File: config.mk
export PLATFORM = asap7
export DESIGN_NAME = fifo_burst_rd_ctrl
export DESIGN_NICKNAME = d
export VERILOG_FILES = /design/src/rtl/fifo_burst_rd_ctrl_pkg.sv /design/src/rtl/fifo_burst_timer.sv /design/src/rtl/fifo_burst_rd_ctrl.sv
export SDC_FILE = /design/constraint.sdc
export NUM_CORES = 1
export LEC_CHECK = 0
export BUFFER_PORTS_ARGS = -buffer_cell BUFx2_ASAP7_75t_R
export CORE_MARGIN = 1.5
export CORE_UTILIZATION = 49
export CORNER = WC
export CTS_CLUSTER_DIAMETER = 5
export DETAILED_ROUTE_END_ITERATION = 16
export GPL_TIMING_DRIVEN = 0
export PLACE_DENSITY = 0.88
export SKIP_LAST_GASP = 1
export SLEW_MARGIN = 20
export SYNTH_ARGS = -nofsm -noshare
export SYNTH_HDL_FRONTEND = slang
export SYNTH_HIERARCHICAL = 1
export SYNTH_MINIMUM_KEEP_SIZE = 0
export SYNTH_SLANG_ARGS = --single-unit
File: constraint.sdc
# times in ps, capacitances in fF
create_clock -name clk -period 500 [get_ports clk]
set_input_delay 0 -clock clk [delete_from_list [all_inputs] [get_ports clk]]
set_output_delay 0 -clock clk [all_outputs]
set_load 0.5 [all_outputs]
File: src/rtl/fifo_burst_rd_ctrl_pkg.sv
// Shared types and helpers for the FIFO burst read scheduler.
//   state_t        : scheduler FSM states (IDLE, BURST, GAP)
//   eff_burst_len  : maps the configured burst length to the length actually
//                    used, where 0 becomes 1 and anything above the FIFO depth
//                    becomes the depth.
package fifo_burst_rd_ctrl_pkg;

    typedef enum logic [1:0] {
        ST_IDLE  = 2'd0,
        ST_BURST = 2'd1,
        ST_GAP   = 2'd2
    } state_t;

    function automatic int unsigned eff_burst_len(input int unsigned cfg_len,
                                                  input int unsigned deepwid);
        int unsigned depth;
        depth = 32'd1 << deepwid;
        if (cfg_len == 0)
            return 1;
        if (cfg_len > depth)
            return depth;
        return cfg_len;
    endfunction

endpackage

File: src/rtl/fifo_burst_timer.sv
// Saturating, clearable up-counter with an equality compare.
//   clk, rst : clock, asynchronous active-high reset
//   clr      : synchronous clear (wins over inc)
//   inc      : count enable; the count holds once it reaches all-ones
//   cmp_val  : compare value
//   eq       : count == cmp_val
module fifo_burst_timer #(
    parameter int W = 8
) (
    input  logic         clk,
    input  logic         rst,
    input  logic         clr,
    input  logic         inc,
    input  logic [W-1:0] cmp_val,
    output logic         eq
);

    logic [W-1:0] cnt_reg;

    always_ff @(posedge clk or posedge rst) begin
        if (rst)
            cnt_reg <= '0;
        else if (clr)
            cnt_reg <= '0;
        else if (inc && (cnt_reg != {W{1'b1}}))
            cnt_reg <= cnt_reg + W'(1);
    end

    assign eq = (cnt_reg == cmp_val);

endmodule

File: src/rtl/fifo_burst_rd_ctrl.sv
// Read-side burst scheduler for a show-ahead synchronous FIFO.
// It watches the FIFO occupancy and pops bursts onto a valid/ready stream.
// A burst is launched when the effective burst length is available, or when
// data has waited cfg_timeout cycles. In the timeout case the burst is a
// partial flush of whatever is present.
//   cfg_en / cfg_burst_len / cfg_timeout / cfg_gap : run-time configuration
//   fifo_num / fifo_empty / fifo_rd_data           : FIFO status and head data
//   fifo_rd_en                                     : pop strobe (== handshake)
//   out_valid / out_ready / out_data               : output stream
//   out_first / out_last                           : burst framing
//   burst_len                                      : length of current/last burst
//   flush_pulse                                    : first cycle of a timeout burst
//   busy                                           : FSM not idle
module fifo_burst_rd_ctrl
    import fifo_burst_rd_ctrl_pkg::*;
#(
    parameter int DEEPWID = 3,
    parameter int TOWID   = 8,
    parameter int GAPWID  = 4,
    parameter int DW      = 8
) (
    input  logic               clk,
    input  logic               rst,
    input  logic               cfg_en,
    input  logic [DEEPWID:0]   cfg_burst_len,
    input  logic [TOWID-1:0]   cfg_timeout,
    input  logic [GAPWID-1:0]  cfg_gap,
    input  logic [DEEPWID:0]   fifo_num,
    input  logic               fifo_empty,
    input  logic [DW-1:0]      fifo_rd_data,
    output logic               fifo_rd_en,
    output logic               out_valid,
    input  logic               out_ready,
    output logic [DW-1:0]      out_data,
    output logic               out_first,
    output logic               out_last,
    output logic [DEEPWID:0]   burst_len,
    output logic               flush_pulse,
    output logic               busy
);

    localparam int CW = DEEPWID + 1;

    state_t          state_reg, state_next;
    logic [CW-1:0]   beat_cnt_reg, beat_cnt_next;
    logic [CW-1:0]   burst_len_reg, burst_len_next;
    logic            flush_reg, flush_next;

    logic [CW-1:0]   eff_len;
    logic            thresh_hit;
    logic            timeout_hit;
    logic            wait_eq;
    logic            gap_done;
    logic            handshake;
    logic            last_beat;

    assign eff_len = CW'(eff_burst_len(32'(cfg_burst_len), DEEPWID));

    assign thresh_hit  = cfg_en && (fifo_num >= eff_len);
    // Only reachable when the threshold is not met; the IDLE decision gives
    // the threshold priority.
    assign timeout_hit = cfg_en && (cfg_timeout != '0) && !fifo_empty && wait_eq;

    assign out_valid  = (state_reg == ST_BURST);
    assign handshake  = out_valid && out_ready;
    assign last_beat  = (beat_cnt_reg == (burst_len_reg - CW'(1)));

    assign fifo_rd_en  = handshake;
    assign out_data    = fifo_rd_data;
    assign out_first   = out_valid && (beat_cnt_reg == '0);
    assign out_last    = out_valid && last_beat;
    assign burst_len   = burst_len_reg;
    assign flush_pulse = flush_reg;
    assign busy        = (state_reg != ST_IDLE);

    // Wait counter: measures how long data has been sitting while idle.
    // Restarts whenever the FIFO drains, the scheduler is disabled, or a
    // burst is launched.
    fifo_burst_timer #(.W(TOWID)) u_wait_timer (
        .clk     (clk),
        .rst     (rst),
        .clr     ((state_reg != ST_IDLE) || (state_next != ST_IDLE) || fifo_empty || !cfg_en),
        .inc     ((state_reg == ST_IDLE) && !fifo_empty && cfg_en),
        .cmp_val (cfg_timeout),
        .eq      (wait_eq)
    );

    // Gap counter: GAP is entered with the count at 0, so the last GAP
    // cycle is the one where the count equals cfg_gap-1. GAP is never
    // entered with cfg_gap == 0, so the wrapped compare value is harmless.
    fifo_burst_timer #(.W(GAPWID)) u_gap_timer (
        .clk     (clk),
        .rst     (rst),
        .clr     ((state_reg != ST_GAP) || gap_done),
        .inc     (state_reg == ST_GAP),
        .cmp_val (cfg_gap - GAPWID'(1)),
        .eq      (gap_done)
    );

    always_ff @(posedge clk or posedge rst) begin
        if (rst) begin
            state_reg     <= ST_IDLE;
            beat_cnt_reg  <= '0;
            burst_len_reg <= '0;
            flush_reg     <= 1'b0;
        end else begin
            state_reg     <= state_next;
            beat_cnt_reg  <= beat_cnt_next;
            burst_len_reg <= burst_len_next;
            flush_reg     <= flush_next;
        end
    end

    always_comb begin
        state_next     = state_reg;
        beat_cnt_next  = beat_cnt_reg;
        burst_len_next = burst_len_reg;
        flush_next     = 1'b0;
        case (state_reg)
            ST_IDLE: begin
                if (thresh_hit) begin
                    state_next     = ST_BURST;
                    beat_cnt_next  = '0;
                    burst_len_next = eff_len;
                end else if (timeout_hit) begin
                    state_next     = ST_BURST;
                    beat_cnt_next  = '0;
                    burst_len_next = fifo_num;
                    flush_next     = 1'b1;
                end
            end
            ST_BURST: begin
                // cfg_en is deliberately ignored here: a started burst
                // always runs to completion.
                if (handshake) begin
                    if (last_beat) begin
                        beat_cnt_next = '0;
                        state_next    = (cfg_gap != '0) ? ST_GAP : ST_IDLE;
                    end else begin
                        beat_cnt_next = beat_cnt_reg + CW'(1);
                    end
                end
            end
            ST_GAP: begin
                if (gap_done)
                    state_next = ST_IDLE;
            end
            default: state_next = ST_IDLE;
        endcase
    end

endmodule

File: asap7_excerpts/config.mk
# Excerpt of asap7/config.mk
# A value set with ?= is a default, which the design's own settings replace.
export DONT_USE_CELLS          = *x1p*_ASAP7* *xp*_ASAP7*
export DONT_USE_CELLS          += SDF* ICG*
export PLACE_DENSITY ?= 0.60
export MIN_ROUTING_LAYER       ?= M2
export MIN_CLK_ROUTING_LAYER   ?= M4
export MAX_ROUTING_LAYER       ?= M7
File: asap7_excerpts/tech.lef
# Excerpt of asap7/lef/asap7_tech_1x_201209.lef
LAYER M1
  TYPE ROUTING ;
  DIRECTION VERTICAL ;
  PITCH 0.036 ;
  WIDTH 0.018 ;
END M1
LAYER M2
  TYPE ROUTING ;
  DIRECTION HORIZONTAL ;
  WIDTH 0.018 ;
  PITCH 0.045 0.036 ;
END M2
LAYER M3
  TYPE ROUTING ;
  DIRECTION VERTICAL ;
  PITCH 0.036 ;
  WIDTH 0.018 ;
END M3
LAYER M4
  TYPE ROUTING ;
  DIRECTION HORIZONTAL ;
  PITCH 0.048 ;
  WIDTH 0.024 ;
END M4
LAYER M5
  TYPE ROUTING ;
  DIRECTION VERTICAL ;
  PITCH 0.048 ;
  WIDTH 0.024 ;
END M5
LAYER M6
  TYPE ROUTING ;
  DIRECTION HORIZONTAL ;
  PITCH 0.064 ;
  WIDTH 0.032 ;
END M6
LAYER M7
  TYPE ROUTING ;
  DIRECTION VERTICAL ;
  PITCH 0.064 ;
  WIDTH 0.032 ;
  TYPE ROUTING ;
  DIRECTION VERTICAL ;
END M7
# Excerpt of asap7/lef/asap7sc7p5t_28_R_1x_220121a.lef
SITE asap7sc7p5t
  CLASS CORE ;
  SIZE 0.054 BY 0.270 ;
END asap7sc7p5t
File: asap7_excerpts/setRC.tcl
# Excerpt of asap7/setRC.tcl
# Resistance in kohm and capacitance in fF, per um of wire. Final timing uses extracted values instead.
set_layer_rc -layer M2 -resistance 4.62311E-02 -capacitance 1.84542E-01
set_layer_rc -layer M3 -resistance 3.63251E-02 -capacitance 1.53955E-01
set_layer_rc -layer M4 -resistance 2.03083E-02 -capacitance 1.89434E-01
set_layer_rc -layer M5 -resistance 1.93005E-02 -capacitance 1.71593E-01
set_layer_rc -layer M6 -resistance 1.18619E-02 -capacitance 1.76146E-01
set_layer_rc -layer M7 -resistance 1.25311E-02 -capacitance 1.47030E-01
set_wire_rc -signal -resistance 3.23151E-02 -capacitance 1.73323E-01
set_wire_rc -clock -resistance 5.13971E-02 -capacitance 1.44549E-01
File: asap7_excerpts/cells.lib
/* Parts of the Liberty data used for synthesis and timing (excerpt, values as in the source).
   Cells: for some kinds of gate, the type with the most total area after synthesis of run 1. It
   also covers part of the worst setup path after synthesis of run 1. Some of that path's arcs have
   their delay table, with only the index points near the path's slews and loads. Of an arc's
   conditions, only those that set its delay on the path are kept. Further tables are examples, with
   their first few index points only. Units and nominal conditions, the same in each file, are given
   once. Everything else is left out. */
/* asap7/lib/NLDM/asap7sc7p5t_AO_RVT_SS_nldm_211120.lib.gz */
library (asap7sc7p5t_AO_RVT_SS_nldm_211120) {
  delay_model : table_lookup;
  capacitive_load_unit (1,ff);
  leakage_power_unit : "1pW";
  time_unit : "1ps";
  voltage_unit : "1V";
  input_threshold_pct_fall : 50;
  input_threshold_pct_rise : 50;
  nom_temperature : 100;
  nom_voltage : 0.63;
  output_threshold_pct_fall : 50;
  output_threshold_pct_rise : 50;
  slew_lower_threshold_pct_fall : 10;
  slew_lower_threshold_pct_rise : 10;
  slew_upper_threshold_pct_fall : 90;
  slew_upper_threshold_pct_rise : 90;
  operating_conditions (PVT_0P63V_100C) {
    process : 1;
    temperature : 100;
    voltage : 0.63;
  }
  lu_table_template (delay_template_7x7_x1) {
    variable_1 : input_net_transition;
    variable_2 : total_output_net_capacitance;
  }
  cell (AO21x1_ASAP7_75t_R) {
    area : 0.08748;
    pin (Y) {
      direction : output;
      function : "(A1 * A2) + (B)";
      max_capacitance : 46.08;
      timing () {
        related_pin : "B";
        timing_sense : positive_unate;
        timing_type : combinational;
        when : "(!A1 * A2)";
        cell_rise (delay_template_7x7_x1) {
          index_1 ("10, 20");
          index_2 ("1.44, 2.88");
          values ( \
            "26.4092, 35.837", \
            "29.9268, 39.3891" \
          );
        }
      }
    }
    pin (A1) {
      direction : input;
      capacitance : 0.514506;
      rise_capacitance : 0.514506;
      fall_capacitance : 0.50706;
    }
    pin (A2) {
      direction : input;
      capacitance : 0.528252;
      rise_capacitance : 0.528014;
      fall_capacitance : 0.528252;
    }
    pin (B) {
      direction : input;
      capacitance : 0.529141;
      rise_capacitance : 0.525341;
      fall_capacitance : 0.529141;
    }
  }
}
/* asap7/lib/NLDM/asap7sc7p5t_INVBUF_RVT_SS_nldm_220122.lib.gz */
library (asap7sc7p5t_INVBUF_RVT_SS_nldm_211120) {
  lu_table_template (delay_template_7x7_x1) {
    variable_1 : input_net_transition;
    variable_2 : total_output_net_capacitance;
  }
  cell (BUFx2_ASAP7_75t_R) {
    area : 0.0729;
    pin (Y) {
      direction : output;
      function : "A";
      max_capacitance : 92.16;
      timing () {
        related_pin : "A";
        timing_sense : positive_unate;
        timing_type : combinational;
        cell_fall (delay_template_7x7_x1) {
          index_1 ("10, 20");
          index_2 ("1.44, 2.88");
          values ( \
            "29.3422, 33.9744", \
            "32.9584, 37.607" \
          );
        }
      }
    }
    pin (A) {
      direction : input;
      capacitance : 0.5065;
      rise_capacitance : 0.5065;
      fall_capacitance : 0.506375;
    }
  }
  cell (INVx1_ASAP7_75t_R) {
    area : 0.04374;
    leakage_power () {
      value : 707.158;
    }
    pin (Y) {
      direction : output;
      function : "!A";
      max_capacitance : 46.08;
      timing () {
        related_pin : "A";
        timing_sense : negative_unate;
        timing_type : combinational;
        cell_fall (delay_template_7x7_x1) {
          index_1 ("20, 40, 80");
          index_2 ("2.88, 5.76, 11.52");
          values ( \
            "24.2587, 38.2193, 66.037", \
            "31.9242, 45.8725, 73.6283", \
            "44.0278, 61.344, 89.3587" \
          );
        }
      }
    }
    pin (A) {
      direction : input;
      capacitance : 0.578766;
      rise_capacitance : 0.578766;
      fall_capacitance : 0.578112;
    }
  }
}
/* asap7/lib/NLDM/asap7sc7p5t_OA_RVT_SS_nldm_211120.lib.gz */
library (asap7sc7p5t_OA_RVT_SS_nldm_211120) {
  lu_table_template (delay_template_7x7_x1) {
    variable_1 : input_net_transition;
    variable_2 : total_output_net_capacitance;
  }
  cell (OA211x2_ASAP7_75t_R) {
    area : 0.11664;
    pin (Y) {
      direction : output;
      function : "(A1 * B * C) + (A2 * B * C)";
      max_capacitance : 92.16;
      timing () {
        related_pin : "C";
        timing_sense : positive_unate;
        timing_type : combinational;
        when : "(A1 * A2 * B)";
        cell_fall (delay_template_7x7_x1) {
          index_1 ("40, 80");
          index_2 ("1.44, 2.88, 5.76");
          values ( \
            "67.6786, 73.9354, 83.786", \
            "82.7357, 88.9136, 98.7675" \
          );
        }
      }
    }
    pin (A1) {
      direction : input;
      capacitance : 0.452518;
      rise_capacitance : 0.450054;
      fall_capacitance : 0.452518;
    }
    pin (A2) {
      direction : input;
      capacitance : 0.481403;
      rise_capacitance : 0.481403;
      fall_capacitance : 0.480953;
    }
    pin (B) {
      direction : input;
      capacitance : 0.364942;
      rise_capacitance : 0.364942;
      fall_capacitance : 0.359935;
    }
    pin (C) {
      direction : input;
      capacitance : 0.375156;
      rise_capacitance : 0.375156;
      fall_capacitance : 0.368269;
    }
  }
}
/* asap7/lib/NLDM/asap7sc7p5t_SEQ_RVT_SS_nldm_220123.lib */
library (asap7sc7p5t_SEQ_RVT_SS_nldm_220123) {
  lu_table_template (delay_template_7x7) {
    variable_1 : input_net_transition;
    variable_2 : total_output_net_capacitance;
  }
  power_lut_template (passive_power_template_7x1) {
    variable_1 : input_transition_time;
  }
  cell (DFFASRHQNx1_ASAP7_75t_R) {
    area : 0.37908;
    leakage_power () {
      value : 4004.39;
    }
    pin (QN) {
      direction : output;
      function : "IQN";
      max_capacitance : 46.08;
      timing () {
        related_pin : "CLK";
        timing_sense : non_unate;
        timing_type : rising_edge;
        cell_fall (delay_template_7x7) {
          index_1 ("5, 10, 20");
          index_2 ("2.88, 5.76");
          values ( \
            "103.894, 124.444", \
            "105.75, 126.286", \
            "109.433, 129.978" \
          );
        }
      }
    }
    pin (CLK) {
      direction : input;
      capacitance : 0.433982;
      rise_capacitance : 0.433982;
      fall_capacitance : 0.433396;
      internal_power () {
        when : "(!D * !RESETN * !SETN * !QN)";
        rise_power (passive_power_template_7x1) {
          index_1 ("5, 10, 20");
          values ( \
            "0.212268, 0.210696, 0.208206" \
          );
        }
      }
    }
    pin (D) {
      direction : input;
      capacitance : 0.527811;
      rise_capacitance : 0.527811;
      fall_capacitance : 0.521693;
    }
    pin (RESETN) {
      direction : input;
      capacitance : 0.704025;
      rise_capacitance : 0.704025;
      fall_capacitance : 0.701066;
    }
    pin (SETN) {
      direction : input;
      capacitance : 1.02641;
      rise_capacitance : 1.02641;
      fall_capacitance : 1.0259;
    }
    ff (IQN,IQNN) {
      clear : "!SETN";
      clocked_on : "CLK";
      next_state : "!D";
      preset : "!RESETN";
    }
  }
}
/* asap7/lib/NLDM/asap7sc7p5t_SIMPLE_RVT_SS_nldm_211120.lib.gz */
library (asap7sc7p5t_SIMPLE_RVT_SS_nldm_211120) {
  lu_table_template (delay_template_7x7_x1) {
    variable_1 : input_net_transition;
    variable_2 : total_output_net_capacitance;
  }
  cell (AND5x1_ASAP7_75t_R) {
    area : 0.11664;
    pin (Y) {
      direction : output;
      function : "(A * B * C * D * E)";
      max_capacitance : 368.64;
      timing () {
        related_pin : "A";
        timing_sense : positive_unate;
        timing_type : combinational;
        cell_rise (delay_template_7x7_x1) {
          index_1 ("10, 20");
          index_2 ("5.76, 11.52");
          values ( \
            "85.2722, 123.07", \
            "87.4629, 125.267" \
          );
        }
      }
    }
    pin (A) {
      direction : input;
      capacitance : 0.481024;
      rise_capacitance : 0.479277;
      fall_capacitance : 0.481024;
    }
    pin (B) {
      direction : input;
      capacitance : 0.433086;
      rise_capacitance : 0.433086;
      fall_capacitance : 0.423627;
    }
    pin (C) {
      direction : input;
      capacitance : 0.431762;
      rise_capacitance : 0.431762;
      fall_capacitance : 0.420615;
    }
    pin (D) {
      direction : input;
      capacitance : 0.431474;
      rise_capacitance : 0.431474;
      fall_capacitance : 0.420947;
    }
    pin (E) {
      direction : input;
      capacitance : 0.469494;
      rise_capacitance : 0.469494;
      fall_capacitance : 0.456673;
    }
  }
  cell (OR3x1_ASAP7_75t_R) {
    area : 0.08748;
    leakage_power () {
      value : 1201.74;
    }
    pin (Y) {
      direction : output;
      function : "(A) + (B) + (C)";
      max_capacitance : 46.08;
      timing () {
        related_pin : "C";
        timing_sense : positive_unate;
        timing_type : combinational;
        cell_rise (delay_template_7x7_x1) {
          index_1 ("10, 20, 40");
          index_2 ("1.44, 2.88");
          values ( \
            "27.2784, 36.7692", \
            "30.7887, 40.28", \
            "36.9696, 46.4907" \
          );
        }
      }
    }
    pin (A) {
      direction : input;
      capacitance : 0.549179;
      rise_capacitance : 0.549179;
      fall_capacitance : 0.548439;
    }
    pin (B) {
      direction : input;
      capacitance : 0.510903;
      rise_capacitance : 0.504309;
      fall_capacitance : 0.510903;
    }
    pin (C) {
      direction : input;
      capacitance : 0.511424;
      rise_capacitance : 0.50249;
      fall_capacitance : 0.511424;
    }
  }
  cell (XOR2x2_ASAP7_75t_R) {
    area : 0.16038;
    leakage_power () {
      value : 3291.53;
    }
    pin (Y) {
      direction : output;
      function : "(A * !B) + (!A * B)";
      max_capacitance : 92.16;
    }
    pin (A) {
      direction : input;
      capacitance : 0.847255;
      rise_capacitance : 0.783507;
      fall_capacitance : 0.847255;
    }
    pin (B) {
      direction : input;
      capacitance : 0.901156;
      rise_capacitance : 0.901156;
      fall_capacitance : 0.893152;
    }
  }
}
## Yosys cells after proc, flatten, opt, wreduce, memory -nomap -nowiden

Index checks and enable logic that the tools add are counted.

| word-level totals | value |
|---|---|
| register bits after elaboration | 23 |
| bits in latches | 0 |
| bits in writable memories | 0 |
| memory bits (read-only) | 0 |
| input port bits | 33 |
| output and inout port bits | 18 |
| memories | 0 |

| cells by class | value |
|---|---|
| add/sub/neg operators | 5 |
| multipliers | 0 |
| div/mod/pow operators | 0 |
| order comparisons | 2 |
| equality and inequality tests | 10 |
| shift-type cells | 0 |
| mux-type cells | 28 |
| bitwise gates (word level) | 0 |
| reductions and logical operators | 30 |

Operator list:

| operator | count |
|---|---|
| $mux 4 | 11 |
| $mux 8 | 2 |
| $mux 2 | 6 |
| $reduce_bool 2->1 | 6 |
| $logic_and 1x1->1 | 11 |
| $add 4x1->4 const B | 2 |
| $add 8x1->8 const B | 1 |
| $eq 4x4->1 | 2 |
| $eq 8x8->1 | 1 |
| $logic_not 4->1 | 2 |
| $ne 8x8->1 const B | 1 |
| $pmux 4 s2 | 1 |
| $reduce_bool 8->1 | 1 |
| $sub 4x1->4 const B | 2 |
| $mux 1 | 7 |
| $pmux 2 s3 | 1 |
| $ge 4x4->1 | 1 |
| $gt 4x4->1 const B | 1 |
| $logic_or 1x1->1 | 4 |
| $ne 2x2->1 const B | 2 |
| $ne 4x4->1 const B | 1 |
| $reduce_bool 4->1 | 1 |
| $ne 3x3->1 const B | 1 |
| $reduce_and 3->1 | 1 |
| other kinds (5) | 6 |

## Depth between registers and ports, before layout

Gate-level depths: netlist of run 1.

| depth | value |
|---|---|
| word-level depth | 14 |
| gate-level depth with buffers | 12 |
| depth with buffers taken out | 10 |

## Cells and area by module

Netlist of run 1, hierarchy kept.

By module, submodules not included:

| module | instances | cells an instance | area each (µm²) |
|---|---|---|---|
| fifo_burst_rd_ctrl | 1 | 118 | 14.799 |
| fifo_burst_timer at u_wait_timer | 1 | 52 | 7.873 |
| fifo_burst_timer at u_gap_timer | 1 | 26 | 3.893 |

## Worst setup path after synthesis of run 1

OpenSTA, ideal clock, no wires.

| timing path | value |
|---|---|
| kind | register -> register |
| start | register u_wait_timer.cnt_reg[4] |
| end | register u_wait_timer.cnt_reg[4] |
| data arrival time | 556.1 ps |
| path slack | -67.2 ps |
| cell stages (with the launch flop) | 12 |
| cells stage by stage | DFFASRHQNx1 > XOR2x2 > AND4x1 > AND5x1 > OA21x2 > AO21x1 > AO21x1 > BUFx6f > OR3x1 > INVx1 > OA211x2 > BUFx2 |

| on the way | value |
|---|---|
| word-level cells in the longest chain between the ends | 10 |

Ends and longest elaborated chain:

| element | RTL line | source |
|---|---|---|
| start: declaration | fifo_burst_timer.sv:18 | `logic [W-1:0] cnt_reg;` |
| start signal: assignment | fifo_burst_timer.sv:26 | `cnt_reg <= cnt_reg + W'(1);` |
| $eq 8x8->1 * | fifo_burst_timer.sv:29 | `assign eq = (cnt_reg == cmp_val);` |
| via wait_eq | fifo_burst_rd_ctrl.sv:52 | `logic wait_eq;` |
| $logic_and 1x1->1 * | fifo_burst_rd_ctrl.sv:62 | `assign timeout_hit = cfg_en && (cfg_timeout != '0) && !fifo_empty && wait_eq;` |
| $mux 2 * | fifo_burst_rd_ctrl.sv:125 | `end else if (timeout_hit) begin` |
| $mux 2 * | fifo_burst_rd_ctrl.sv:121 | `if (thresh_hit) begin` |
| $pmux 2 s3 * | fifo_burst_rd_ctrl.sv:119 | `case (state_reg)` |
| $reduce_bool 2->1 * | fifo_burst_rd_ctrl.sv:82 | `.clr ((state_reg != ST_IDLE) \|\| (state_next != ST_IDLE) \|\| fifo_empty \|\| !cfg_en),` |
| $logic_or 1x1->1 * (3 in series) | fifo_burst_rd_ctrl.sv:82 |  |
| $mux 8 / $reduce_bool 2->1 (equally long branches) | - |  |

Mark *: on every way through the listed nets, which the timed path passes. The rest lies on a longest branch. The select of a mux whose other input is x is not followed.
A chain may end at the register's enable or synchronous reset.

## Worst setup path after layout of run 1

| timing path | value |
|---|---|
| start | register u_wait_timer.cnt_reg[3] |
| end | register u_wait_timer.cnt_reg[6] |

The elaborated chain is that of the path after synthesis.

## Cells and area after synthesis of run 1, for the excerpt's cell types

Instances and area:

| cell type | count | area (µm²) |
|---|---|---|
| DFFASRHQNx1 | 23 | 8.719 |
| XOR2x2 | 14 | 2.245 |
| OR3x1 | 13 | 1.137 |
| INVx1 | 24 | 1.050 |
| OA211x2 | 8 | 0.933 |
| BUFx2 | 12 | 0.875 |
| AND5x1 | 4 | 0.467 |
| AO21x1 | 5 | 0.437 |
| other types (27) | 93 | 10.702 |
| all cells | 196 | 26.565 |

## Worst setup path after synthesis of run 1, arc by arc

OpenSTA, ideal clock, no wires.

| start of the path | value |
|---|---|
| kind | register -> register |
| clock arrival at the launching flip-flop | 0.0 ps |

Arc by arc:

| cell type | arc | edge in and out | input transition (ps) | fanout | load (fF) | cell delay (ps) | output arrival (ps) |
|---|---|---|---|---|---|---|---|
| DFFASRHQNx1 | CLK -> QN | rise -> fall | 0.0 | 5 | 3.67 | 107.6 | 107.6 |
| XOR2x2 | A -> Y | fall -> rise | 67.5 | 1 | 0.53 | 61.0 | 168.6 |
| AND4x1 | D -> Y | rise -> rise | 14.8 | 1 | 0.48 | 43.3 | 211.9 |
| AND5x1 | A -> Y | rise -> rise | 19.7 | 1 | 0.53 | 53.1 | 265.0 |
| OA21x2 | B -> Y | rise -> rise | 22.9 | 2 | 1.45 | 36.0 | 301.0 |
| AO21x1 | A2 -> Y | rise -> rise | 19.3 | 1 | 0.53 | 27.6 | 328.6 |
| AO21x1 | B -> Y | rise -> rise | 15.2 | 2 | 1.60 | 29.3 | 357.9 |
| BUFx6f | A -> Y | rise -> rise | 29.4 | 10 | 6.25 | 33.5 | 391.4 |
| OR3x1 | C -> Y | rise -> rise | 21.4 | 3 | 2.34 | 37.1 | 428.5 |
| INVx1 | A -> Y | rise -> fall | 38.4 | 6 | 3.39 | 33.8 | 462.3 |
| OA211x2 | C -> Y | fall -> fall | 40.6 | 1 | 0.51 | 63.8 | 526.2 |
| BUFx2 | A -> Y | fall -> fall | 19.7 | 1 | 0.52 | 29.9 | 556.1 |

| end of the path | value |
|---|---|
| data arrival time | 556.1 ps |
| required time | 488.8 ps |
| path slack | -67.2 ps |

==> results of run 1 <==
metrics by stage:
stage               setup WS [ps]  std cells  hold WS, ps  TNS [ps]  total power, W
floorplan                   -49.9        216        -15.4      -110        0.000132
global placement            -83.7        310         18.8      -329        0.000152
detailed placement          -81.9        310         19.6      -317        0.000154
CTS                         -34.4        344         7.18      -328        0.000176
global route                -9.37        343         4.31     -15.4        0.000180
finish                       3.12        343         7.41         0        0.000172
kinds of logic (layout without fill, tap and decap cells):
kind of cell / count (synthesis) / after routing
AOI/OAI and AO/OA: 46 / 46
xor gates and xnor gates: 22 / 22
buffers and inverters: 45 / 120
DFF: 23 / 23
other: 3 / 23
and+or+nand+nor: 57 / 57
report_power, final:
part            total, W  switching (W)  internal, W
Combinational   0.000103      0.0000435    0.0000594
Clock          0.0000185      0.0000121   0.00000636
Sequential     0.0000506     0.00000863    0.0000419
Total           0.000172      0.0000643     0.000108
synthesized netlist by cell type (all sizes together):
cell | instances | area [um^2]
NAND2 | 6 | 0.525
OA22 | 1 | 0.146
OA222 | 2 | 0.350
DFFASRHQN | 23 | 8.72
OA211 | 8 | 0.933
AND2 | 5 | 0.437
AO21 | 8 | 0.744
XNOR2 | 8 | 1.33
XOR2 | 14 | 2.25
OR3 | 13 | 1.14
NAND3 | 1 | 0.292
AOI21 | 6 | 0.700
OA21 | 8 | 0.816
OAI21 | 7 | 0.816
OR4 | 7 | 0.729
OR2 | 4 | 0.350
AND5 | 4 | 0.467
AO32 | 1 | 0.117
INV | 27 | 1.22
AOI211 | 3 | 0.525
BUF | 18 | 1.75
AO221 | 1 | 0.146
AO22 | 1 | 0.146
TIEHI | 3 | 0.131
NOR3 | 2 | 0.321
AND3 | 6 | 0.525
AND4 | 2 | 0.219
NOR2 | 7 | 0.729
routing by layer:
metal  vias to the layer above  global-route usage
M6                           0                   0
M3                         109               0.115
M4                          31              0.0207
M2                        1104               0.124
M7                           -                   0
M1                         821                   -
M5                           0              0.0203
final timing paths:
kind / startpoint / endpoint / slack, ps / cells past startpoint
max: u_wait_timer/cnt_reg[3] / u_wait_timer/cnt_reg[6] / 3 / 9
min: cfg_burst_len[2] / burst_len[2] / 7 / 4
max reg2reg: u_wait_timer/cnt_reg[3] / u_wait_timer/cnt_reg[6] / 3 / 9
min in group asynchronous: rst / u_wait_timer/cnt_reg[5] / 23 / 5
min reg2reg: u_gap_timer/cnt_reg[3] / u_gap_timer/cnt_reg[3] / 105 / 1
max in group asynchronous: rst / beat_cnt_reg[1] / 419 / 5
area by class of cell:
class                           instances  area (um^2)  area share
Buffer                                 13         1.09      0.0318
Clock buffer                            4        0.292     0.00848
Inverter                               27         1.24      0.0360
Multi-Input combinational cell        125         14.8       0.431
Sequential cell                        23         8.72       0.253
Tap cell                               52         1.52      0.0441
Tie cell                               23         1.01      0.0292
Timing Repair Buffer                   76         5.72       0.166
worst min-delay path, cell delays in order:
cell and delay, ps:
BUFx2 26, AND2x2 29, OA22x2 34, OA21x2 24
timing repair:
item / CTS / global route
hold buffers: 20 / 0
cloned: 0 / 0
hold endpoints to repair: 29 / 0
setup endpoints to repair: 10 / 17
setup buffers: 11 / 3
pin swaps: 4 / 6
resized for setup: 4 / 2
==> results.md, run 1 <==
* Netlist cell types at 35
* H-Tree Depth at 1
* Crit path buf inv count at 1
* Post-synthesis xor/xnor area fraction at 0.134
* M3 wire len at 251 um
* Avg WL per Cell at 1.51 um
* Most frequent cells in the layout: 87 x BUFx2, 23 x INVx1, 23 x DFFASRHQNx1, 23 x TIEHIx1, 14 x XOR2x2
* Main combinational cell family by area after synthesis: simple AND/OR/NAND/NOR gates
* Die Wd at 10.4 um
* Global route total overflow at 0
* Area growth syn-to-layout at 29.5%
* Post-DP HPWL at 414 um
* Critical Path RT at 544 ps
* CTS Root Cell: BUFx2
* Share of cells above drive strength 1 at 0.529
* CTS tree: built
* Starting Density at 0.515
* Standard-cell rows at 26
* Routed WL at 519 um
* Final GP Congestion at 0.512
* Longest Clk Path Bufs at 2
* Largest delay share family, worst path: compound AO/OA/AOI/OAI gates
* Top Metal Used: M5
* ANT cells at 0
* Adder-cell share of the synthesized area at 0
* Count of final max-slew check failures at 0
* Fillers at 275
* Clock-pin slew on the worst setup and hold paths at 60 ps
* Post-layout instance area at 34.4 um^2
* Cell mode on critical path: AO21x1
* Worst min path class: in2reg
* Total iterations of the first detailed-routing run at 4
* Worst vdd ir at 0.00146 V
* Register bit total from synthesis at 23
* First-pass GRT wire length at 844 um
* Cells after Synth at 196
* Fin. Hold Viols at 0
* Worst path cell trace: XOR2x2 -> AND5x1 -> OA21x2 -> AO21x1 -> AO21x2 -> OR3x1 -> BUFx3 -> AO21x1 -> AOI21x1
* Clock buffer count from CTS at 3
* Crit end category: flop
* Final Critical Period at 497 ps
* PortBufs at 42
* Largest stage delay, worst path at 127 ps
* Die H at 10.4 um
* Crit path kind: reg2reg
* CP Data Arrival Time at 541 ps
* CP max-delay cell: DFFASRHQNx1
* RSZ-0062 raised after global routing: yes
* Placed Instance Area at 32.0 um^2
* Final Setup Violations at 0
* Max reg flops at 8
* Clock skew at 8.58 ps
* Util after Layout at 0.667
* PD cells at 5010 nW/um^2
* Final #Nets at 325
* WL M4 at 47 um
* Mapped Area at 26.6 um^2
* WL M2 at 191 um
* Vias in the first global route at 1936
* Die area at 107 um^2
* # Max-Cap Violations at 0
* Outcome: completed
* Most common cell after layout, fill and taps aside: BUFx2
* Crit Path Max Fanout at 4
* Mapped Avg Cell Area at 0.136 um^2
* Max Clk Rate at 2010 MHz
* Core area at 51.6 um^2
* Post-DRT Antenna Nets at 0
* Ys Warns at 34
* Seq/Total Area, Yosys at 0.328
* Later-pin clock latency in the skew report at 71 ps
* Simple-gate share of the synthesized area at 0.216
* TritonCTS Sinks at 23
* Startpoint types: flop
* Complex-gate fraction of the synthesized area at 0.205
* Leak at 364 nW
* GRT Overall Usage at 0.0575
* Io pins at 51
* Vias post-DR at 2065
* Period utilisation layout at 0.994
* Rel. slew slack at 0.542
* Largest net degree at the start of global routing at 13
* Vias per cell at 6.02
* Drt drc at 0
* Worst-Margin Slew at 147 ps
* 1st-iter DRT viols at 18
No activity file was read; power rests on OpenSTA's default activity.
==> run 2, diff against run 1 <==
--- a/config.mk
+++ b/config.mk
@@ -5,14 +5,15 @@
 export SDC_FILE = /design/constraint.sdc
 export NUM_CORES = 1
 export LEC_CHECK = 0
+export ABC_AREA = 1
 export BUFFER_PORTS_ARGS = -buffer_cell BUFx2_ASAP7_75t_R
 export CORE_MARGIN = 1.5
-export CORE_UTILIZATION = 49
+export CORE_UTILIZATION = 51
 export CORNER = WC
 export CTS_CLUSTER_DIAMETER = 5
 export DETAILED_ROUTE_END_ITERATION = 16
 export GPL_TIMING_DRIVEN = 0
-export PLACE_DENSITY = 0.88
+export PLACE_DENSITY = 0.89
 export SKIP_LAST_GASP = 1
 export SLEW_MARGIN = 20
 export SYNTH_ARGS = -nofsm -noshare
==> results.md, run 2 <==
* M3 wire len at 325 um (+29%)
* Worst min path class: in2reg
* Die Wd at 10.8 um (+4.1%)
* Setup TNS at -2.77 ps (-2.77 ps)
* Final GP Congestion at 0.521 (+1.9%)
* Seq/Total Area, Yosys at 0.282 (-0.0461)
* Placed cell count at 364 (+17%)
* Synth area leader: DFFASRHQNx1
* CP max-delay cell: DFFASRHQNx1
* Worst-Margin Slew at 200 ps (+53.5 ps)
* Core area at 58.4 um^2 (+13%)
* Share of cells above drive strength 1 at 0.441 (-0.0879)
* Routed WL at 622 um (+20%)
* Outcome: finished with violations
* Post-DRT Antenna Nets at 0 (unchanged)
* Most common cell after layout, fill and taps aside: BUFx2
* Pwr Total at 0.000203 W (+18%)
* Leak at 439 nW (+21%)
* 1st-iter DRT viols at 25 (+7)
* Drt drc at 0 (unchanged)
* RSZ-0062 raised after global routing: yes
* Startpoint types: flop
* Final #Nets at 392 (+21%)
* Top Metal Used: M5
* Standard-cell rows at 28 (+7.7%)
* Clock-pin slew on the worst setup and hold paths at 58 ps (about the same)
* Worst R2R End: u_wait_timer/cnt_reg[4]
* Die area at 116 um^2 (+8.3%)
* Starting Density at 0.529 (+0.0142)
* Crit path kind: reg2reg
* Fin. Hold Viols at 0 (unchanged)
* Final Worst Setup Slack at -1.68 ps (-4.80 ps)
* Post-DP HPWL at 482 um (+16%)
* Ys Warns at 34 (unchanged)
* Worst r2r src: burst_len[1]
* Vias in the first global route at 2387 (+23%)
* Clock skew at 9.02 ps (+0.447 ps)
* Most frequent cells in the layout: 96 x BUFx2, 37 x INVx1, 36 x OAI21x1
* Post-synth top area share at 0.282 (-0.0461)
* WL M2 at 209 um (+9.4%)
* Crit path buf inv count at 3 (+2)
* Io pins at 51 (unchanged)
* Cell mode on critical path: XOR2x2
* Avg WL per Cell at 1.50 um (-0.71%)
* Synth top area cells: DFFASRHQNx1 28%, OAI21x1 14%, NOR2x1 7.1%
* Largest net degree at the start of global routing at 13 (unchanged)
* Flop-to-flop setup slack at -2 ps (-5 ps)
* Async SR Flop Fraction at 1.00 (unchanged)
* Longest Clk Path Bufs at 2 (unchanged)
* Largest delay share family, worst path: simple AND/OR/NAND/NOR gates
* First-pass GRT wire length at 1020 um (+21%)
* Crit Path Max Fanout at 6 (+2)
* PortBufs at 42 (unchanged)
* Top FF cell, synth: DFFASRHQNx1
* Later-pin clock latency in the skew report at 74 ps (+3 ps)
* Total iterations of the first detailed-routing run at 3 (-1)
* H-Tree Depth at 1 (unchanged)
* Final Critical Period at 502 ps (+4.80 ps)
* List of most frequent post-synthesis cells: 39 x INVx1, 36 x OAI21x1, 25 x NOR2x1, 23 x DFFASRHQNx1, 17 x AOI21x1
* Mapped Avg Cell Area at 0.126 um^2 (-7.3%)
* Worst vdd ir at 0.00163 V (+12%)
* Netlist cell types at 32 (-8.6%)
* Largest stage delay, worst path at 119 ps (-7 ps)
* Cells after Synth at 246 (+26%)
* Register bit total from synthesis at 23 (unchanged)
* Worst path cell trace: NAND2x1 -> XOR2x2 -> XOR2x2 -> NOR2x1 -> AND2x2 -> INVx2 -> NAND2x2 -> NAND3x2 -> INVx4 -> BUFx4f -> NAND3x1 -> OAI21x1
* CTS tree: built
* Max Clk Rate at 1990 MHz (-0.96%)
* Critical Path RT at 574 ps (+31 ps)
* Number of cells on the critical path at 12 (+3)
* Max reg flops at 8 (unchanged)
* GRT Overall Usage at 0.0669 (+0.00942)
* Area growth syn-to-layout at 31.7%
* Mapped Area at 30.9 um^2 (+16%)
* Vias post-DR at 2442 (+18%)
* Reg2Reg Depth at 12 (+3)
* Crit end category: flop
* Count of final max-slew check failures at 0 (unchanged)
* Global route total overflow at 0 (unchanged)
* Rel. slew slack at 0.375 (-0.167)
* PD cells at 4990 nW/um^2 (-0.44%)
* CP Data Arrival Time at 576 ps (+35 ps)
* Setup crit start: burst_len[1]
* Die H at 10.8 um (+4.1%)
* CTS Root Cell: BUFx2
* WL M4 at 56 um (+19%)
* Vias per cell at 5.90 (-2.0%)
* ANT cells at 0 (unchanged)
* Crit path capture: u_wait_timer/cnt_reg[4]
* Final Setup Violations at 2 (+2)
* Clock buffer count from CTS at 3 (unchanged)
* Failing checks: negative setup slack
* # Max-Cap Violations at 0 (unchanged)
* TritonCTS Sinks at 23 (unchanged)
* Top-count cell post-synth: INVx1
* Period utilisation layout at 1.00 (+0.00961)
* Layout Cells excl Fill at 414 (+21%)
==> run 2: cell families (layout without fill, tap and decap cells) <==
| group | after synthesis | after routing | synth area share |
|---|---|---|---|
| simple gates | 81 | 81 | 0.266 |
| other cells | 3 | 23 | 0.00425 |
| compound gates | 59 | 59 | 0.229 |
| xor+xnor | 22 | 22 | 0.114 |
| buf+inv | 58 | 150 | 0.105 |
| flops | 23 | 23 | 0.282 |
==> run 2: power breakdown <==
part           internal (W)  switching [W]  leakage, nW
Sequential        0.0000426     0.00000763         46.1
Combinational     0.0000646      0.0000681          389
Clock            0.00000637      0.0000132         3.77
==> run 2: what timing repair did <==
| action | CTS | global route |
|---|---|---|
| resized for setup | 4 | 3 |
| endpoints found under the setup margin | 6 | 8 |
| hold endpoints to repair | 29 | 0 |
| hold buffers | 17 | 0 |
| pin swaps | 3 | 1 |
| setup buffers | 24 | 5 |
==> run 2: through the flow <==
| step | hold WS, ps | area [um^2] | util | setup WS (ps) |
|---|---|---|---|---|
| CTS | 4.10 | 40.2 | 0.688 | -0.848 |
| global route | 6.02 | 40.7 | 0.697 | -17.9 |
| global placement | 20.4 | 36.6 | 0.627 | -51.2 |
| finish | 6.85 | 40.7 | 0.697 | -1.68 |
| floorplan | -15.4 | 31.9 | - | -25.3 |
| detailed placement | 21.0 | 36.6 | 0.627 | -66.9 |
==> run 2: tightest hold or removal path, cell delays in order <==
cell	delay [ps]
BUFx2	31
AOI21x1	23
OAI21x1	19
BUFx2	25
AOI21x1	13
==> run 2: how the worst min path moves through the flow <==
stage / start / to / slack [ps] / depth (start not counted)
final: cfg_burst_len[3] / burst_len[0] / 7 / 5
after global placement: rst / u_gap_timer/cnt_reg[3] / 20 / 2
after detailed placement: rst / u_gap_timer/cnt_reg[3] / 21 / 2
after global routing: cfg_burst_len[3] / burst_len[1] / 6 / 5
after CTS: cfg_burst_len[3] / burst_len[0] / 4 / 5
after floorplan: rst / u_gap_timer/cnt_reg[0] / -15 / 1
==> run 2: routing by layer <==
metal	track usage	vias up
M1	-	969
M2	0.137	1302
M3	0.145	137
M4	0.0188	34
M5	0.0216	0
M6	0	0
M7	0	-
==> run 2: cell type report <==
type                       count  area [um^2]
buffer                        13         1.11
fill                         287         17.7
sequential                    23         8.72
inverter                      45         2.19
timing repair buffer          88         6.62
tie                           23         1.01
clock buffer                   4        0.292
multi-input combinational    162         19.1
tap                           56         1.63
==> run 3, diff against run 2 <==
--- a/config.mk
+++ b/config.mk
@@ -8,16 +8,14 @@
 export ABC_AREA = 1
 export BUFFER_PORTS_ARGS = -buffer_cell BUFx2_ASAP7_75t_R
 export CORE_MARGIN = 1.5
-export CORE_UTILIZATION = 51
+export CORE_UTILIZATION = 49
 export CORNER = WC
 export CTS_CLUSTER_DIAMETER = 5
 export DETAILED_ROUTE_END_ITERATION = 16
 export GPL_TIMING_DRIVEN = 0
-export PLACE_DENSITY = 0.89
+export PLACE_DENSITY = 0.79
 export SKIP_LAST_GASP = 1
 export SLEW_MARGIN = 20
 export SYNTH_ARGS = -nofsm -noshare
 export SYNTH_HDL_FRONTEND = slang
-export SYNTH_HIERARCHICAL = 1
-export SYNTH_MINIMUM_KEEP_SIZE = 0
 export SYNTH_SLANG_ARGS = --single-unit
==> results.md, run 3 <==
* Outcome: completed
* FF/Latch Area at 8.72 um^2 (unchanged)
* Synth top area cells: DFFASRHQNx1 32%, NOR2x1 14%, OAI21x1 9.9%
* Starting Density at 0.501 (-0.0283)
* # Max-Cap Violations at 0 (unchanged)
* Setup TNS at 0 ps (+2.77 ps)
* Worst path cell trace: AND2x2 -> NOR2x1 -> NAND2x1 -> NOR3x1 -> NAND3x1 -> OAI21x1 -> BUFx4f -> NOR2x1 -> AOI21x1
* Mapped Area at 27.0 um^2 (-13%)
* 1st-iter DRT viols at 8 (-68%)
* Worst R2R End: burst_len[3]
* Seq/Total Area, Yosys at 0.323 (+0.0405)
* CP max-delay cell: DFFASRHQNx1
* CP Data Arrival Time at 487 ps (-89 ps)
* Worst r2r src: u_wait_timer.cnt_reg[6]
* Drt drc at 0 (unchanged)
* Critical Path RT at 546 ps (-28 ps)
* Longest Clk Path Bufs at 2 (unchanged)
* Core area at 53.9 um^2 (-7.6%)
* Synth area leader: DFFASRHQNx1
* First-pass GRT wire length at 839 um (-18%)
* Placed cell count at 330 (-9.3%)
* Most frequent cells in the layout: 71 x BUFx2, 43 x NOR2x1, 26 x INVx1
* Global route total overflow at 0 (unchanged)
* Layout Cells excl Fill at 350 (-15%)
* Post-DP HPWL at 414 um (-14%)
* Ys Warns at 1 (-97%)
* Setup crit start: u_wait_timer.cnt_reg[6]
* Final Critical Period at 441 ps (-61.0 ps)
* Later-pin clock latency in the skew report at 72 ps (-2 ps)
* Register bit total from synthesis at 23 (unchanged)
* Vias in the first global route at 1974 (-17%)
* Crit Path Max Fanout at 10 (+4)
* Share of cells above drive strength 1 at 0.382 (-0.0596)
* Routed WL at 495 um (-20%)
* Fin. Hold Viols at 0 (unchanged)
* Cell mode on critical path: NOR2x1
* CTS tree: built
* Vias per cell at 5.59 (-5.2%)
* Area of the multi-input gates at 16.1 um^2 (-16%)
* Most common cell after layout, fill and taps aside: BUFx2
* Reg2Reg Depth at 9 (-3)
* Final Setup Violations at 0 (-2)
* Clock skew at 7.19 ps (-1.83 ps)
* PD cells at 5270 nW/um^2 (+5.7%)
* Die H at 10.4 um (-3.3%)
* Crit end category: flop
* Post-DRT Antenna Nets at 0 (unchanged)
* Util after Layout at 0.635 (-0.0625)
* Final GP Congestion at 0.520 (-0.23%)
* WL M2 at 171 um (-18%)
* PortBufs at 42 (unchanged)
* Worst vdd ir at 0.00139 V (-14%)
* Rel. slew slack at 0.526 (+0.152)
* ANT cells at 0 (unchanged)
* Clock-pin slew on the worst setup and hold paths at 61 ps (+3 ps)
* Async SR Flop Fraction at 1.00 (unchanged)
* Total iterations of the first detailed-routing run at 2 (-1)
* Area growth syn-to-layout at 26.6%
* Mapped Avg Cell Area at 0.128 um^2 (+1.5%)
* M3 wire len at 260 um (-20%)
* Count of final max-slew check failures at 0 (unchanged)
* TritonCTS Sinks at 23 (unchanged)
* List of most frequent post-synthesis cells: 43 x NOR2x1, 27 x INVx1, 23 x DFFASRHQNx1, 23 x OAI21x1, 15 x XOR2x2
* Io pins at 51 (unchanged)
* Avg WL per Cell at 1.41 um (-5.9%)
* Vias post-DR at 1957 (-20%)
* Crit path capture: burst_len[3]
* RSZ-0062 raised after global routing: no
* Final #Nets at 330 (-16%)
* Worst min path class: in2async
* Clock buffer count from CTS at 3 (unchanged)
* WL M4 at 27 um (-52%)
* Largest net degree at the start of global routing at 24 (+11)
* Max reg flops at 8 (unchanged)
* Post-synth top area share at 0.323 (+0.0405)
* Startpoint types: flop
* Worst-Margin Slew at 152 ps (-48.6 ps)
* CTS Root Cell: BUFx2
* Netlist cell types at 31 (-3.1%)
* Leak at 334 nW (-24%)
* Die area at 109 um^2 (-6.5%)
* Die Wd at 10.4 um (-3.3%)
* Flop-to-flop setup slack at 59 ps (+61 ps)
* Top-count cell post-synth: NOR2x1
* Cells after Synth at 212 (-14%)
* Top FF cell, synth: DFFASRHQNx1
* Max Clk Rate at 2270 MHz (+14%)
* Post-CTS resize count at 0 (-4)
* Largest stage delay, worst path at 135 ps (+16 ps)
* H-Tree Depth at 1 (unchanged)
* Period utilisation layout at 0.881 (-0.122)
* Fillers at 322 (+12%)
* Crit path kind: reg2reg
* GRT Overall Usage at 0.0577 (-0.00921)
* Standard-cell rows at 27 (-3.6%)
run 3: cell types whose count changed after synthesis, sizes merged, moves of 3 or more:
| cell | previous run | this run |
|---|---|---|
| NOR2 | 28 | 44 |
| INV | 45 | 30 |
| OAI21 | 36 | 23 |
| AOI21 | 17 | 6 |
| XNOR2 | 13 | 4 |
| XOR2 | 9 | 15 |
| AO21 | 0 | 5 |
| NAND3 | 7 | 2 |
| AND3 | 8 | 5 |
run 3: area by class of cell:
type,count,area share
multi-input combinational,147,0.469
tap,54,0.0460
buffer,11,0.0247
inverter,30,0.0405
sequential,23,0.255
tie,23,0.0294
clock buffer,4,0.0124
timing repair buffer,58,0.124
run 3: how the worst min path moves through the flow:
stage,from,endpoint
finish,rst,beat_cnt_reg[1]
global route,cfg_burst_len[3],burst_len[3]
global placement,cfg_gap[3],state_reg[1]
detailed placement,cfg_gap[3],state_reg[1]
CTS,cfg_burst_len[3],burst_len[3]
floorplan,cfg_gap[3],state_reg[1]
run 3: power breakdown:
group	switching (W)	internal [W]	total, W	leakage (nW)
clock network	0.0000129	0.0000114	0.0000243	7.07
registers	0.0000108	0.0000415	0.0000523	45.9
logic	0.0000522	0.0000512	0.000104	281
total	0.0000759	0.000104	0.000180	334
run 3: kinds of logic (layout without fill, tap and decap cells):
family | after synthesis | in the layout | share of synthesized area
AND/OR/NAND/NOR | 84 | 84 | 0.293
AO/OA/AOI/OAI | 44 | 44 | 0.188
buffers and inverters | 41 | 103 | 0.0820
flip-flops | 23 | 23 | 0.323
XOR/XNOR | 19 | 19 | 0.113
other | 1 | 23 | 0.00162
run 3: through the flow:
step	instance area, um^2	total power, W	hold WS (ps)	setup slack (ps)
2_1_floorplan	28.0	0.000134	5.20	87.6
3_3_place_gp	32.6	0.000154	38.6	68.3
3_5_place_dp	32.6	0.000156	40.3	64.1
4_1_cts	34.2	0.000182	0.563	56.9
5_1_grt	34.2	0.000189	5.91	41.5
6_report	34.2	0.000180	3.25	59.3
run 3: per-layer routing:
metal | GRT usage | vias to the layer above | share of wire
M7 | 0 | - | 0
M6 | 0 | 0 | 0
M5 | 0.0308 | 0 | 0.071
M4 | 0.0114 | 32 | 0.055
M3 | 0.127 | 88 | 0.53
M2 | 0.110 | 1029 | 0.35
M1 | - | 808 | -
run 3: repair_timing:
item                      4_1_cts  5_1_grt
setup buffers                   0        0
hold endpoints to repair       30        0
hold buffers                   16        0
run 3: worst max-delay path: cells and delay by family, from the launching register on:
| family | cells | cell delay (ps) |
|---|---|---|
| AND/OR/NAND/NOR | 6 | 163 |
| flip-flops | 1 | 135 |
| buffers and inverters | 1 | 61 |
| AO/OA/AOI/OAI | 2 | 54 |
